File: src/rtl/div_controller.sv
// div_controller: multi-cycle shift-subtract sequencer for MIPS DIV/DIVU.
// Produces {HI = remainder, LO = quotient} for the EX stage HI/LO write path.
// One quotient bit is retired per RUN cycle. The result is held in DONE
// until EX drops start or the pipeline annuls the operation.
module div_controller #(
  parameter int WIDTH = 32
) (
  input  logic               clock,
  input  logic               reset,
  input  logic               start,
  input  logic               annul,
  input  logic               signed_div,
  input  logic [WIDTH-1:0]   operand1,
  input  logic [WIDTH-1:0]   operand2,
  output logic [2*WIDTH-1:0] result,
  output logic               ready,
  output logic               busy
);

  localparam int CW = $clog2(WIDTH) + 1;

  typedef enum logic [1:0] {
    IDLE    = 2'd0,
    BY_ZERO = 2'd1,
    RUN     = 2'd2,
    DONE    = 2'd3
  } state_t;

  // Two's complement negation at operand width.
  function automatic logic [WIDTH-1:0] twos_neg(input logic [WIDTH-1:0] v);
    return ~v + {{(WIDTH-1){1'b0}}, 1'b1};
  endfunction

  state_t             state_r;
  logic [CW-1:0]      count_r;
  // Partial remainder: it always stays below the divisor, so WIDTH bits
  // hold it; the extra sign bit only exists in the trial difference.
  logic [WIDTH-1:0]   rem_r;
  logic [WIDTH-1:0]   quo_r;
  logic [WIDTH-1:0]   dvs_r;
  logic               neg_q_r;
  logic               neg_r_r;
  logic [2*WIDTH-1:0] result_r;
  logic               ready_r;
  logic               busy_r;

  logic               op1_neg_s;
  logic               op2_neg_s;
  logic [WIDTH-1:0]   op1_abs_s;
  logic [WIDTH-1:0]   op2_abs_s;
  logic               dvs_zero_s;
  logic [WIDTH:0]     shift_s;
  logic [WIDTH:0]     trial_s;
  logic [WIDTH-1:0]   rem_fix_s;
  logic [WIDTH-1:0]   quo_fix_s;

  // Operand sign/magnitude decode for the load edge.
  always_comb begin
    op1_neg_s  = signed_div & operand1[WIDTH-1];
    op2_neg_s  = signed_div & operand2[WIDTH-1];
    op1_abs_s  = operand1;
    op2_abs_s  = operand2;
    if (op1_neg_s) begin
      op1_abs_s = twos_neg(operand1);
    end else begin
      op1_abs_s = operand1;
    end
    if (op2_neg_s) begin
      op2_abs_s = twos_neg(operand2);
    end else begin
      op2_abs_s = operand2;
    end
    dvs_zero_s = (operand2 == {WIDTH{1'b0}});
  end

  // One restoring-division step plus the final sign fix-up of the result.
  always_comb begin
    shift_s   = {rem_r, quo_r[WIDTH-1]};
    trial_s   = shift_s - {1'b0, dvs_r};
    rem_fix_s = rem_r;
    quo_fix_s = quo_r;
    if (neg_r_r) begin
      rem_fix_s = twos_neg(rem_r);
    end else begin
      rem_fix_s = rem_r;
    end
    if (neg_q_r) begin
      quo_fix_s = twos_neg(quo_r);
    end else begin
      quo_fix_s = quo_r;
    end
  end

  // Sequencer FSM with all datapath registers and registered outputs.
  always_ff @(posedge clock or negedge reset) begin
    if (!reset) begin
      state_r  <= IDLE;
      count_r  <= {CW{1'b0}};
      rem_r    <= {WIDTH{1'b0}};
      quo_r    <= {WIDTH{1'b0}};
      dvs_r    <= {WIDTH{1'b0}};
      neg_q_r  <= 1'b0;
      neg_r_r  <= 1'b0;
      result_r <= {(2*WIDTH){1'b0}};
      ready_r  <= 1'b0;
      busy_r   <= 1'b0;
    end else begin
      case (state_r)
        IDLE: begin
          ready_r <= 1'b0;
          if (start && !annul) begin
            busy_r  <= 1'b1;
            count_r <= {CW{1'b0}};
            rem_r   <= {WIDTH{1'b0}};
            if (dvs_zero_s) begin
              state_r <= BY_ZERO;
            end else begin
              state_r <= RUN;
              quo_r   <= op1_abs_s;
              dvs_r   <= op2_abs_s;
              neg_q_r <= op1_neg_s ^ op2_neg_s;
              neg_r_r <= op1_neg_s;
            end
          end else begin
            busy_r <= 1'b0;
          end
        end
        BY_ZERO: begin
          busy_r <= 1'b0;
          if (annul) begin
            state_r <= IDLE;
          end else begin
            // Divide by zero yields 0; ready follows on the next DONE cycle.
            state_r  <= DONE;
            result_r <= {(2*WIDTH){1'b0}};
          end
        end
        RUN: begin
          if (annul) begin
            state_r <= IDLE;
            busy_r  <= 1'b0;
          end else if (count_r == CW'(WIDTH)) begin
            state_r  <= DONE;
            busy_r   <= 1'b0;
            ready_r  <= 1'b1;
            result_r <= {rem_fix_s, quo_fix_s};
          end else begin
            if (!trial_s[WIDTH]) begin
              rem_r <= trial_s[WIDTH-1:0];
              quo_r <= {quo_r[WIDTH-2:0], 1'b1};
            end else begin
              rem_r <= shift_s[WIDTH-1:0];
              quo_r <= {quo_r[WIDTH-2:0], 1'b0};
            end
            count_r <= count_r + CW'(1);
          end
        end
        DONE: begin
          busy_r <= 1'b0;
          if (start && !annul) begin
            ready_r <= 1'b1;
          end else begin
            state_r  <= IDLE;
            ready_r  <= 1'b0;
            result_r <= {(2*WIDTH){1'b0}};
          end
        end
        default: begin
          state_r  <= IDLE;
          ready_r  <= 1'b0;
          busy_r   <= 1'b0;
          result_r <= {(2*WIDTH){1'b0}};
        end
      endcase
    end
  end

  assign result = result_r;
  assign ready  = ready_r;
  assign busy   = busy_r;

endmodule

File: config.mk
export PLATFORM = ihp-sg13g2
export DESIGN_NAME = div_controller
export DESIGN_NICKNAME = d
export VERILOG_FILES = /design/src/rtl/div_controller.sv
export SDC_FILE = /design/constraint.sdc
export NUM_CORES = 1
export LEC_CHECK = 0
export BUFFER_PORTS_ARGS = -buffer_cell sg13g2_buf_2
export CORE_MARGIN = 18
export CORE_UTILIZATION = 58
export DETAILED_ROUTE_END_ITERATION = 7
export PLACE_DENSITY = 0.8
export SYNTH_ARGS = -nofsm -noshare
export SYNTH_HDL_FRONTEND = slang
export SYNTH_SLANG_ARGS = --single-unit
File: constraint.sdc
create_clock -name clock -period 3.6 [get_ports clock]
set_clock_uncertainty 0.2 [all_clocks]
set_input_delay 0.18 -clock clock [delete_from_list [all_inputs] [get_ports clock]]
set_output_delay 0.18 -clock clock [all_outputs]
set_load 0.05 [all_outputs]
After elaboration in Yosys (flattened, before gate mapping)
Index checks and enable logic that the tools add are counted.
{"block": "totals", "register_bits": 172, "out_inout_bits": 66}
{"block": "op_classes", "bitwise": 8, "n_reduce_logical": 14, "muxes": 38, "add_sub_neg": 6, "eq_ne": 12}
{"operator": "$mux W32", "n": 12}
{"operator": "$mux W64", "n": 4}
{"operator": "$pmux W64 S3", "n": 1}
{"operator": "$add A32 B1 Y32 const B", "n": 4}
{"operator": "$not A32 Y32", "n": 4}
{"operator": "$pmux W32 S2", "n": 2}
{"operator": "$sub A33 B32 Y33", "n": 1}
{"operator": "$logic_not A32 Y1", "n": 1}
{"operator": "$mux W6", "n": 3}
{"operator": "$ne A2 B2 Y1 const B", "n": 7}
{"operator": "$mux W2", "n": 6}
{"operator": "$pmux W6 S2", "n": 1}
{"operator": "$reduce_and A5 Y1", "n": 2}
{"operator": "$reduce_and A3 Y1", "n": 3}
{"operator": "$pmux W2 S4", "n": 1}
{"operator": "$add A6 B1 Y6 const B", "n": 1}
{"operator": "$eq A6 B6 Y1 const B", "n": 1}
{"operator": "$mux W1", "n": 6}
{"operator": "$pmux W1 S3", "n": 2}
{"operator": "$reduce_bool A3 Y1", "n": 2}
{"operator": "$eq A2 B2 Y1 const B", "n": 2}
{"operator": "$reduce_and A4 Y1", "n": 1}
{"operator": "$ne A3 B3 Y1 const B", "n": 1}
{"operator": "$and A1 B1 Y1", "n": 2}
{"operator": "other kinds (8)", "n": 8}

Logic depth before layout (Yosys ltp)
Gate-level depths: netlist (run 1).
{"block": "depth", "word_depth": 6, "mapped_depth": 16, "mapped_depth_nobuf": 12}

Worst setup path before layout (run 1)
OpenSTA, ideal clock, no wires.
{"block": "synth_timing", "path_kind": "input to register", "start": "in operand2[1]", "end": "reg quo_r[1]", "path_buffers": 4, "slack_ps": 960, "setup_ps": 122, "required_time_ps": 3278, "path_stages": 15, "t_arrival_ps": 2318, "path_cell_list": "nor4_2 and4_1 buf_2 nand4_1 nor4_2 nand3b_1 nor4_2 nand2b_2 or4_1 buf_4 or4_1 o21ai_1 buf_8 buf_8 mux2_1"}
{"block": "synth_via", "elab_chain_cells": 3}
{"item": "start, declared", "line_no": "14", "text": "input logic [WIDTH-1:0] operand2,"}
{"item": "$logic_not A32 Y1", "line_no": "73", "text": "dvs_zero_s = (operand2 == {WIDTH{1'b0}});"}
{"item": "$ne A2 B2 Y1 (no source line)"}
{"item": "$reduce_and A5 Y1 (no source line)"}
{"item": "end signal, assigned", "line_no": "100", "text": "quo_r <= {WIDTH{1'b0}};"}
{"item": "end signal, assigned", "line_no": "119", "text": "quo_r <= op1_abs_s;"}
{"item": "end signal, assigned", "line_no": "150", "text": "quo_r <= {quo_r[WIDTH-2:0], 1'b1};"}
{"item": "end, declared", "line_no": "39", "text": "logic [WIDTH-1:0] quo_r;"}
Every way passes these cells.
A chain may end at the register's enable or synchronous reset.

Worst setup path after layout (run 1)
{"block": "layout_timing", "start": "in operand2[1]", "end": "reg dvs_r[31]"}
{"block": "layout_via", "elab_chain_cells": 3, "elab_cells_between_ends": 6}
{"item": "$not A32 Y32 or $logic_not A32 Y1 (tied branches)", "line_no": "31, 73"}
{"item": "$add A32 B1 Y32 or $not A1 Y1 (tied branches)"}
{"item": "$mux W32 or $reduce_and A3 Y1 (tied branches)"}
{"item": "end signal, assigned", "line_no": "101", "text": "dvs_r <= {WIDTH{1'b0}};"}
{"item": "end signal, assigned", "line_no": "120", "text": "dvs_r <= op2_abs_s;"}
{"item": "end, declared", "line_no": "40", "text": "logic [WIDTH-1:0] dvs_r;"}
Parallel ways exist; a longest one is shown, timed or not.

==> results of run 1 <==
Yosys cell counts (41+ instances only):
library cell and number:
a21oi_1 87, buf_1 114, xor2_1 76, nor3_1 41, dfrbpq_1 172, inv_1 70
o21ai_1 209, nand2b_1 41, nor2_1 106, nand3_1 55, nand2_1 220, xnor2_1 99
state kept, by name, indices dropped and copies added (netlist names):
| register | count |
|---|---|
| ready | 1 |
| busy | 1 |
| rem_r | 32 |
| count_r | 6 |
| quo_r | 32 |
| dvs_r | 32 |
| neg_q_r | 1 |
| state_r | 2 |
| neg_r_r | 1 |
| result | 64 |
cell usage in the layout (no fill, tap or decap), types with 16 or more instances in the layout:
cell	synthesis	routed
or2_1	16	16
nand2b_1	41	41
a21o_1	20	20
dlygate4sd3_1	0	84
nand2_1	220	220
dfrbpq_1	172	172
a21oi_1	87	87
o21ai_1	209	209
and2_1	18	18
nor4_1	20	20
nor2b_1	40	40
or4_1	18	18
nand4_1	22	22
a221oi_1	16	16
nor2_1	106	106
buf_16	0	16
nand3_1	55	55
buf_1	114	132
buf_2	7	139
xor2_1	76	76
inv_1	70	82
buf_8	7	35
xnor2_1	99	99
nor3_1	41	41
worst register-to-register path: stages (launching register included):
cell      delay, ps
dfrbpq_1        230
nor2b_1         190
a221oi_1        100
a21o_1          160
a221oi_1        300
a21oi_1         100
nor2_1          280
nand4_1         220
a22oi_1         160
or3_1           230
nand2_1         210
buf_1           180
or4_1           210
nand4_1          40
metal layers:
layer / wire, um / vias up / GRT usage (%)
Metal4: 2850 / 4 / 0.523
Metal1: - / 5837 / -
Metal5: 65 / - / 0
Metal2: 24700 / 5319 / 30.9
Metal3: 19400 / 491 / 17.3
where the power goes:
group	internal (mW)	switching (mW)
logic	0.662	0.882
registers	2.87	0.207
clock network	1.33	0.634
cell type report:
class / count / area [um^2] / area share (%)
clock inverters: 12 / 65.3 / 0.256
multi-input cells: 1159 / 11500 / 45.0
flip-flops and latches: 172 / 8430 / 33.1
repair buffers: 357 / 3640 / 14.3
inverters: 70 / 381 / 1.49
clock buffers: 49 / 1500 / 5.90
cell families after synthesis:
kind of cell	Yosys count	share of synthesized area [%]
compound gates	346	15.5
xor+xnor	175	11.9
buf+inv	202	6.99
flops	172	39.4
mux	9	0.763
simple gates	629	25.5
worst paths after layout:
path | startpoint | end | slack [ps] | cells past startpoint
max in group asynchronous | reset | result[33]$_DFFE_PN0P_ | 2370 | 5
setup / recovery | operand2[1] | dvs_r[31]$_DFFE_PN0P_ | 110 | 17
min in group clock | result[60]$_DFFE_PN0P_ | result[60]$_DFFE_PN0P_ | 80 | 2
hold / removal | reset | count_r[5]$_DFFE_PN0P_ | 10 | 2
setup reg to reg | dvs_r[0]$_DFFE_PN0P_ | rem_r[26]$_DFFE_PN0P_ | 670 | 13
hold reg to reg | result[60]$_DFFE_PN0P_ | result[60]$_DFFE_PN0P_ | 80 | 2
metrics by stage:
stage	util (%)	hold WS [ps]	cells	power, mW	worst slack (ps)
3_5_place_dp	62.2	76.3	1672	4.53	276
6_report	70.4	11.0	1819	6.58	113
4_1_cts	70.4	2.08	1817	6.55	150
5_1_grt	70.4	19.4	1819	6.85	-0.438
2_1_floorplan	-	35.8	1533	4.16	960
3_3_place_gp	62.2	72.8	1672	4.48	308
timing repair:
| action | in CTS | in global routing |
|---|---|---|
| endpoints found under the setup margin | 0 | 1 |
| hold buffers | 84 | 0 |
| endpoints found under the hold margin | 72 | 0 |
| setup buffers | 0 | 2 |
==> summary.txt, run 1 <==
Run status
  • Outcome: finished with violations
  • Failing checks: max-fanout violations

Cells and area
  • Ant. Diodes: 0
  • Nets: about 1900
  • Area grow syn2layout: 19.1%
  • Design area: around 25000 um^2
  • Fraction of layout cells with a size suffix above 1: roughly a tenth
  • # fillers: 1694

Place
  • DP HPWL: about 35000 um
  • Post-DP Area: 22500 um^2
  • IO Port Bufs: about 130
  • Routability cong.: 0.486

GRT
  • Largest net degree at the start of global routing: 17
  • Gr ovfl total: 0
  • Initial antenna violation count: 0
  • Global-route wire length before repair: about 73000 um
  • Vias in the first global route: approximately 11000
  • All-Layer GR Usage: a little under an eighth

Timing
  • Post-layout min period: approximately 3500 ps
  • Final setup fails: 0
  • Relative slew slack: slightly above 80%
  • Max-slew violations: 0
  • Final hold vios: 0
  • Final worst-path cycle share: between 90% and 100%
  • Worst Max-Slew Pin Slew: between 400 and 500 ps
  • Max Fclk: around 0.29 GHz
  • Pins over their fanout limit: 1
  • Total Neg Setup Slack: 0 ps

Die
  • Taps Inserted: 0
  • Starting Density: about three fifths
  • Chip width: 228 um
  • Die Y: roughly 230 um
  • Core area: 36200 um^2
  • Number of core rows: 50
  • Io pins: 135
  • Die ar.: approximately 52000 um^2

Flow run
  • Max Cap Viol: 0

Clock network
  • Latest clock arrival within the worst-skew pair: roughly 380 ps
  • Max clock buf depth: 3
  • CTS H-Tree Depth: 5
  • CTS resizes: 0
  • Total CTS buffers: roughly 50
  • Clock Sinks: around 170
  • Clock tree from TritonCTS: built
  • Root buffer cell: buf_8
  • Reg clk slew, reported paths: roughly 30 ps

Setup path
  • CP endpoint kind: flop
  • Buf/Inv on CP: 5
  • Arrival time at the worst endpoint: 3550 ps
  • Largest delay share family, worst path: simple AND/OR/NAND/NOR gates
  • Slowest CP cell: dlygate4sd3_1
  • Crit path kind: in -> reg
  • Critical path startpoint category: primary input
  • CP peak stage delay: roughly 400 ps
  • Peak fanout along the critical path: 6
  • Worst Path Required: 3660 ps
  • Crit-path cells: dlygate4sd3_1 > buf_2 > nor4_2 > and4_1 > nand4_1 > nor4_2 > nand3b_1 > nor4_2 > buf_2 > nand2b_2 > or4_1 > nor3_1 > nand2b_1 > nand3_1 > dlygate4sd3_1 > o21ai_1 > dlygate4sd3_1

Logic synthesis
  • Average size of a mapped cell: ~14 um^2
  • Sequential area share after synthesis: about 40%
  • Synth top area share: between 30% and 40%
  • Post-synthesis instance total: ~1500
  • Syn Nets: between 1500 and 2000
  • Number of library cell types mapped by synthesis: 31
  • Number of synthesized register bits: ~170
  • Largest cells by area after synthesis: dfrbpq_1 39%, o21ai_1 8.9%, nand2_1 7.5%
  • Ys flop type: dfrbpq_1
  • Post-synth top area cell: dfrbpq_1
  • Number of warnings issued by yosys: 1
  • Synthesized area: roughly 21000 um^2

Route
  • Drt initial violations: a little under 800
  • Detailed-route wire length per cell: ~26 um
  • Via-to-Cell Ratio: 6.41
  • Routed via count: 11700
  • Detail Route Antenna Nets: 0
  • DR pass1 iterations: 5
  • DRC viols: 0
  • Total Wirelength: 47000 um

Pwr
  • Lkg Pwr: ~850 nW
  • VDD IR max: between 15 and 20 mV
  • PwrDens: 258 nW/um^2

Hold path
  • Class of the worst hold path: in -> async
Note: power is estimated with default switching activity, not from simulation.
==> run 2: changes to the inputs <==
Settings changed: BUFFER_PORTS_ARGS -buffer_cell sg13g2_buf_2 to not set, DONT_BUFFER_PORTS set to 1, PLACE_DENSITY 0.8 to 0.76.
==> summary.txt, run 2 (synthesis gave the netlist of run 1 again) <==
Cells and area
  • Area grow syn2layout: 15.5%
  • Commonest non-fill, non-tap cell in the layout: nand2_1
  • Final core utilization: 68.3%
  • Nets: about 1800
  • Non-filler cells, final: between 1500 and 2000
  • Max FFs per register: 64
  • Fraction of layout cells with a size suffix above 1: 3.44%
  • Most frequent cells in the layout: 220 x nand2_1, 209 x o21ai_1, 172 x dfrbpq_1
  • Ant. Diodes: 0

Setup path
  • Arrival time at the worst endpoint: approximately 3500 ps
  • Worst Path Required: between 3000 and 4000 ps
  • Crit-path cells: dlygate4sd3_1 > nor4_2 > and4_2 > nand4_1 > buf_2 > nor4_2 > nand3b_1 > nor4_2 > nand2b_2 > or4_1 > nor3_1 > nand2b_1 > nand3_1 > dlygate4sd3_1 > o21ai_1 > dlygate4sd3_1
  • Buf/Inv on CP: 4
  • Peak fanout along the critical path: 4
  • Crit path kind: in -> reg
  • Critical path startpoint category: primary input
  • CP peak stage delay: 400 ps
  • R2R Path Start: rem_r[0]$_DFFE_PN0P_
  • CP endpoint kind: flop
  • Largest delay share family, worst path: simple AND/OR/NAND/NOR gates
  • Reg2reg end: result[63]$_DFFE_PN0P_
  • Slowest CP cell: dlygate4sd3_1
  • Reg2reg setup slack: slightly below 600 ps
  • R2R cell count: 12

Pwr
  • VDD IR max: between 10 and 15 mV
  • Lkg Pwr: 888 nW
  • PwrDens: approximately 270 nW/um^2

Route
  • Detail Route Antenna Nets: 0
  • Detailed-route wire length per cell: about 28 um
  • DRC viols: 0
  • Drt initial violations: roughly 790
  • Via-to-Cell Ratio: approximately 6.6
  • DR pass1 iterations: 5
  • Metal4 WL: 2470 um
  • Wl on Metal2: between 20000 and 25000 um
  • Total Wirelength: between 40000 and 50000 um
  • Metal3 WL: approximately 20000 um
  • Routed via count: 11200

Clock network
  • Total CTS buffers: between 40 and 50
  • Clock Sinks: between 150 and 200
  • Max clock buf depth: 3
  • Reg clk slew, reported paths: ~30 ps
  • Root buffer cell: buf_8
  • Latest clock arrival within the worst-skew pair: 370 ps
  • CTS H-Tree Depth: 5
  • Clock tree from TritonCTS: built

Timing
  • Total Neg Setup Slack: 0 ps
  • Post-layout min period: about 3400 ps
  • Final hold vios: 0
  • Worst Max-Slew Pin Slew: 473 ps
  • Final worst-path cycle share: a little over nine tenths
  • Final setup fails: 0
  • Relative slew slack: 81.1%
  • Fin worst setup slack: between 150 and 200 ps
  • Pins over their fanout limit: 1
  • Max Fclk: 0.291 GHz
  • Max-slew violations: 0

GRT
  • Largest net degree at the start of global routing: 57
  • Metal3 Use GR: around 18%
  • GR Util Metal2: 29.6%
  • Global-route wire length before repair: around 72000 um
  • Vias in the first global route: roughly 11000
  • GR Util Metal4: 0.515%
  • Gr ovfl total: 0
  • Initial antenna violation count: 0
  • All-Layer GR Usage: between 10% and 20%
  • Gr busiest metal: Metal2

Die
  • Chip width: 228 um
  • Taps Inserted: 0
  • Io pins: between 100 and 150
  • Number of core rows: 50
  • Die Y: roughly 230 um
  • Core area: roughly 36000 um^2
  • Die ar.: approximately 52000 um^2
  • Starting Density: between 50 and 60%

Place
  • Post-Place Cells: about 1500
  • IO Port Bufs: 0
  • Post-place setup slack: 395 ps
  • DP HPWL: approximately 32000 um
  • Routability cong.: 0.481

Hold path
  • Hold_sp: operand1[13]
  • Hold Crit Depth: 5
  • Hold worst-path end: quo_r[15]$_DFFE_PN0P_
  • Class of the worst hold path: in -> reg

Run status
  • Outcome: finished with violations
  • Failing checks: max-fanout violations

Flow run
  • Max Cap Viol: 0
## run 2: area by class of cell
| cell class | instances | area (um^2) |
|---|---|---|
| Timing Repair Buffer | 252 | 2860 |
| Multi-Input combinational cell | 1159 | 11500 |
| Clock buffer | 49 | 1500 |
| Clock inverter | 12 | 65.3 |
| Sequential cell | 172 | 8430 |
| Fill cell | 1735 | 11500 |
| Inverter | 70 | 381 |
## run 2: through the flow
step	power (mW)	area, um^2	hold WS [ps]
floorplan	4.16	21400	35.8
global placement	4.41	21100	44.2
detailed placement	4.45	21100	48.8
CTS	6.56	24400	1.50
global route	6.87	24700	25.7
finish	6.60	24700	36.2
## run 2: worst max-delay path by stage
stage / start / end / slack, ps / cells past startpoint
floorplan: operand2[1] / quo_r[1]$_DFFE_PN0P_ / 960 / 15
global placement: operand2[1] / quo_r[5]$_DFFE_PN0P_ / 470 / 15
detailed placement: operand2[1] / quo_r[7]$_DFFE_PN0P_ / 390 / 15
CTS: operand2[0] / dvs_r[31]$_DFFE_PN0P_ / 110 / 15
global route: operand2[1] / dvs_r[31]$_DFFE_PN0P_ / -20 / 16
finish: operand2[3] / dvs_r[31]$_DFFE_PN0P_ / 160 / 16
## run 2: repair_timing
item / CTS / global route
endpoints found under the hold margin: 136 / 0
setup buffers: 0 / 10
hold buffers: 110 / 0
endpoints found under the setup margin: 0 / 8
resized for setup: 0 / 1
## run 2: power breakdown
| group | total (mW) | internal (mW) | switching, mW |
|---|---|---|---|
| registers | 3.07 | 2.87 | 0.204 |
| clock network | 1.97 | 1.33 | 0.645 |
| logic | 1.55 | 0.670 | 0.882 |
## run 2: per-layer routing
metal / part of all wire (%) / vias to the layer above
Metal4: 5.2 / 6
Metal3: 43 / 405
Metal5: 0.057 / -
Metal2: 52 / 5190
Metal1: - / 5632
## run 2: tightest hold or removal path: cells and delay by family
family	cells	cell delay, ps
AO/OA/AOI/OAI	2	130
multiplexers	1	110
XOR/XNOR	1	80
AND/OR/NAND/NOR	1	70
==> run 3: changes to the inputs <==
Settings changed: GPL_ROUTABILITY_DRIVEN set to 0.
Clock period 3.6 ns to 3.75 ns, I/O delays scaled along.
==> summary.txt, run 3 (synthesis gave the netlist of run 1 again) <==
Run status
  • Outcome: finished with violations
  • Failing checks: negative hold slack, max-fanout violations

Pwr
  • Clock network fraction of total power: 30.0%
  • Internal Power: 4.67 mW
  • Comb power frac: between 20% and 30%
  • Flop pwr share: a little under half
  • Switch Pwr: between 1.5 and 2 mW
  • Net Sw Frac: between 20% and 30%
  • PwrDens: between 200 and 300 nW/um^2
  • Lkg Pwr: about 900 nW
  • VDD IR max: around 6.2 mV
  • Power, Total: between 6 and 7 mW

Route
  • Detailed-route wire length per cell: around 27 um
  • DR pass1 iterations: 5
  • Total Wirelength: 45000 um
  • Wl on Metal2: about 24000 um
  • Metal4 WL: slightly above 2000 um
  • Metal3 WL: roughly 19000 um
  • DRC viols: 0
  • Routed via count: approximately 11000
  • Via-to-Cell Ratio: 6.43
  • Drt initial violations: 550
  • Detail Route Antenna Nets: 0

Cells and area
  • Nets: 1744
  • Ant. Diodes: 0
  • Commonest non-fill, non-tap cell in the layout: nand2_1
  • Most frequent cells in the layout: 220 x nand2_1, 209 x o21ai_1, 172 x dfrbpq_1
  • Fraction of layout cells with a size suffix above 1: 3.68%
  • Area grow syn2layout: 14.7%
  • Final core utilization: 67.8%
  • Max FFs per register: 64

Setup path
  • Buf/Inv on CP: 4
  • Slowest CP cell: dlygate4sd3_1
  • CP peak stage delay: about 420 ps
  • Largest delay share family, worst path: simple AND/OR/NAND/NOR gates
  • Crit-path cells: dlygate4sd3_1 > nor4_2 > and4_1 > nand4_1 > buf_2 > nor4_2 > nand3b_1 > nor4_2 > nand2b_2 > or4_1 > nor3_1 > nand2b_1 > nand3_1 > dlygate4sd3_1 > o21ai_1 > dlygate4sd3_1
  • Peak fanout along the critical path: 6
  • Worst Path Required: between 3000 and 4000 ps
  • CP endpoint kind: flop
  • Crit path kind: in -> reg
  • Arrival time at the worst endpoint: between 3000 and 4000 ps
  • Critical path startpoint category: primary input

Timing
  • Post-layout min period: 3420 ps
  • Max-slew violations: 0
  • Worst Max-Slew Pin Slew: around 600 ps
  • Total Neg Setup Slack: 0 ps
  • Unrepaired setup endpoints after global routing: false
  • Pins over their fanout limit: 2
  • Max Fclk: ~0.29 GHz
  • Final worst-path cycle share: between 90% and 100%
  • Final hold vios: between 100 and 150
  • Hold_ws: -211 ps
  • Final setup fails: 0
  • Relative slew slack: between 70 and 80%

GRT
  • Initial antenna violation count: 0
  • Gr ovfl total: 0
  • Vias in the first global route: about 10000
  • All-Layer GR Usage: between 10% and 20%
  • Largest net degree at the start of global routing: between 150 and 200
  • Global-route wire length before repair: about 69000 um

Flow run
  • Max Cap Viol: 0

Hold path
  • Class of the worst hold path: in -> async

Clock network
  • Root buffer cell: buf_8
  • Clock Sinks: around 170
  • Total CTS buffers: approximately 50
  • Latest clock arrival within the worst-skew pair: around 380 ps
  • Max clock buf depth: 3
  • CTS H-Tree Depth: 5
  • Clock tree from TritonCTS: built
  • Reg clk slew, reported paths: 30 ps
  • CTS resizes: 0

Die
  • Number of core rows: 50
  • Chip width: 228 um
  • Die Y: 228 um
  • Die ar.: 52000 um^2
  • Starting Density: roughly three fifths
  • Core area: roughly 36000 um^2
  • Taps Inserted: 0
  • Io pins: about 140

Place
  • IO Port Bufs: 0
  • DP HPWL: between 30000 and 40000 um
==> run 3: cell count changes in the layout (fill, tap and decap cells not counted), sizes merged <==
cell	before	now
buf	191	159
dlygate4sd3	110	113
==> run 3: metal layers <==
layer,vias up,track usage (%),share of wire (%)
Metal5,-,0,0.053
Metal2,4944,28.5,53
Metal4,4,0.683,4.6
Metal3,324,17.0,43
Metal1,5562,-,-
==> run 3: power groups by stage <==
stage               clock, mW  combinational (mW)  sequential [mW]
finish                   1.89                1.45             2.95
global route             1.98                1.59             2.97
CTS                      1.90                1.41             2.95
detailed placement          0                1.31             2.97
global placement            0                1.27             2.96
floorplan                   0                1.16             2.84
==> run 3: cell type report <==
| type | instances | area (um^2) |
|---|---|---|
| fill | 1706 | 11700 |
| multi-input combinational | 1159 | 11500 |
| sequential | 172 | 8430 |
| timing repair buffer | 223 | 2690 |
| clock buffer | 49 | 1500 |
| inverter | 70 | 381 |
| clock inverter | 12 | 65.3 |
==> run 3: metrics by stage <==
| step | std cells | setup WS, ps | area (um^2) |
|---|---|---|---|
| floorplan | 1533 | 1100 | 21400 |
| global placement | 1507 | 424 | 21100 |
| detailed placement | 1507 | 356 | 21100 |
| CTS | 1676 | 290 | 24400 |
| global route | 1685 | 62.8 | 24500 |
| finish | 1685 | 327 | 24500 |
==> run 3: final timing paths <==
path	from	endpoint	slack, ps	cells past startpoint
setup reg to reg	dvs_r[12]$_DFFE_PN0P_	rem_r[12]$_DFFE_PN0P_	670	14
setup / recovery	operand2[0]	dvs_r[31]$_DFFE_PN0P_	330	16
hold reg to reg	rem_r[5]$_DFFE_PN0P_	rem_r[5]$_DFFE_PN0P_	100	2
min in group clock	operand1[21]	quo_r[22]$_DFFE_PN0P_	30	7
max in group asynchronous	reset	rem_r[4]$_DFFE_PN0P_	2670	1
hold / removal	reset	result[40]$_DFFE_PN0P_	-210	0
==> run 3: what timing repair did <==
item                                    CTS  global route
hold buffers                            108             5
endpoints found under the hold margin   237            22
endpoints found under the setup margin    0             6
setup buffers                             0             4
==> run 3: worst reg2reg max path: stages, from the launching register on <==
cell and delay [ps]:
dfrbpq_1 240, xor2_1 130, nor4_1 220, a221oi_1 150, nor3_1 240, a21o_1 160, o21ai_1 200, nand4_1 130
a22oi_1 120, o21ai_1 280, buf_1 270, buf_1 240, nand3_1 130, xnor2_1 110, o21ai_1 110
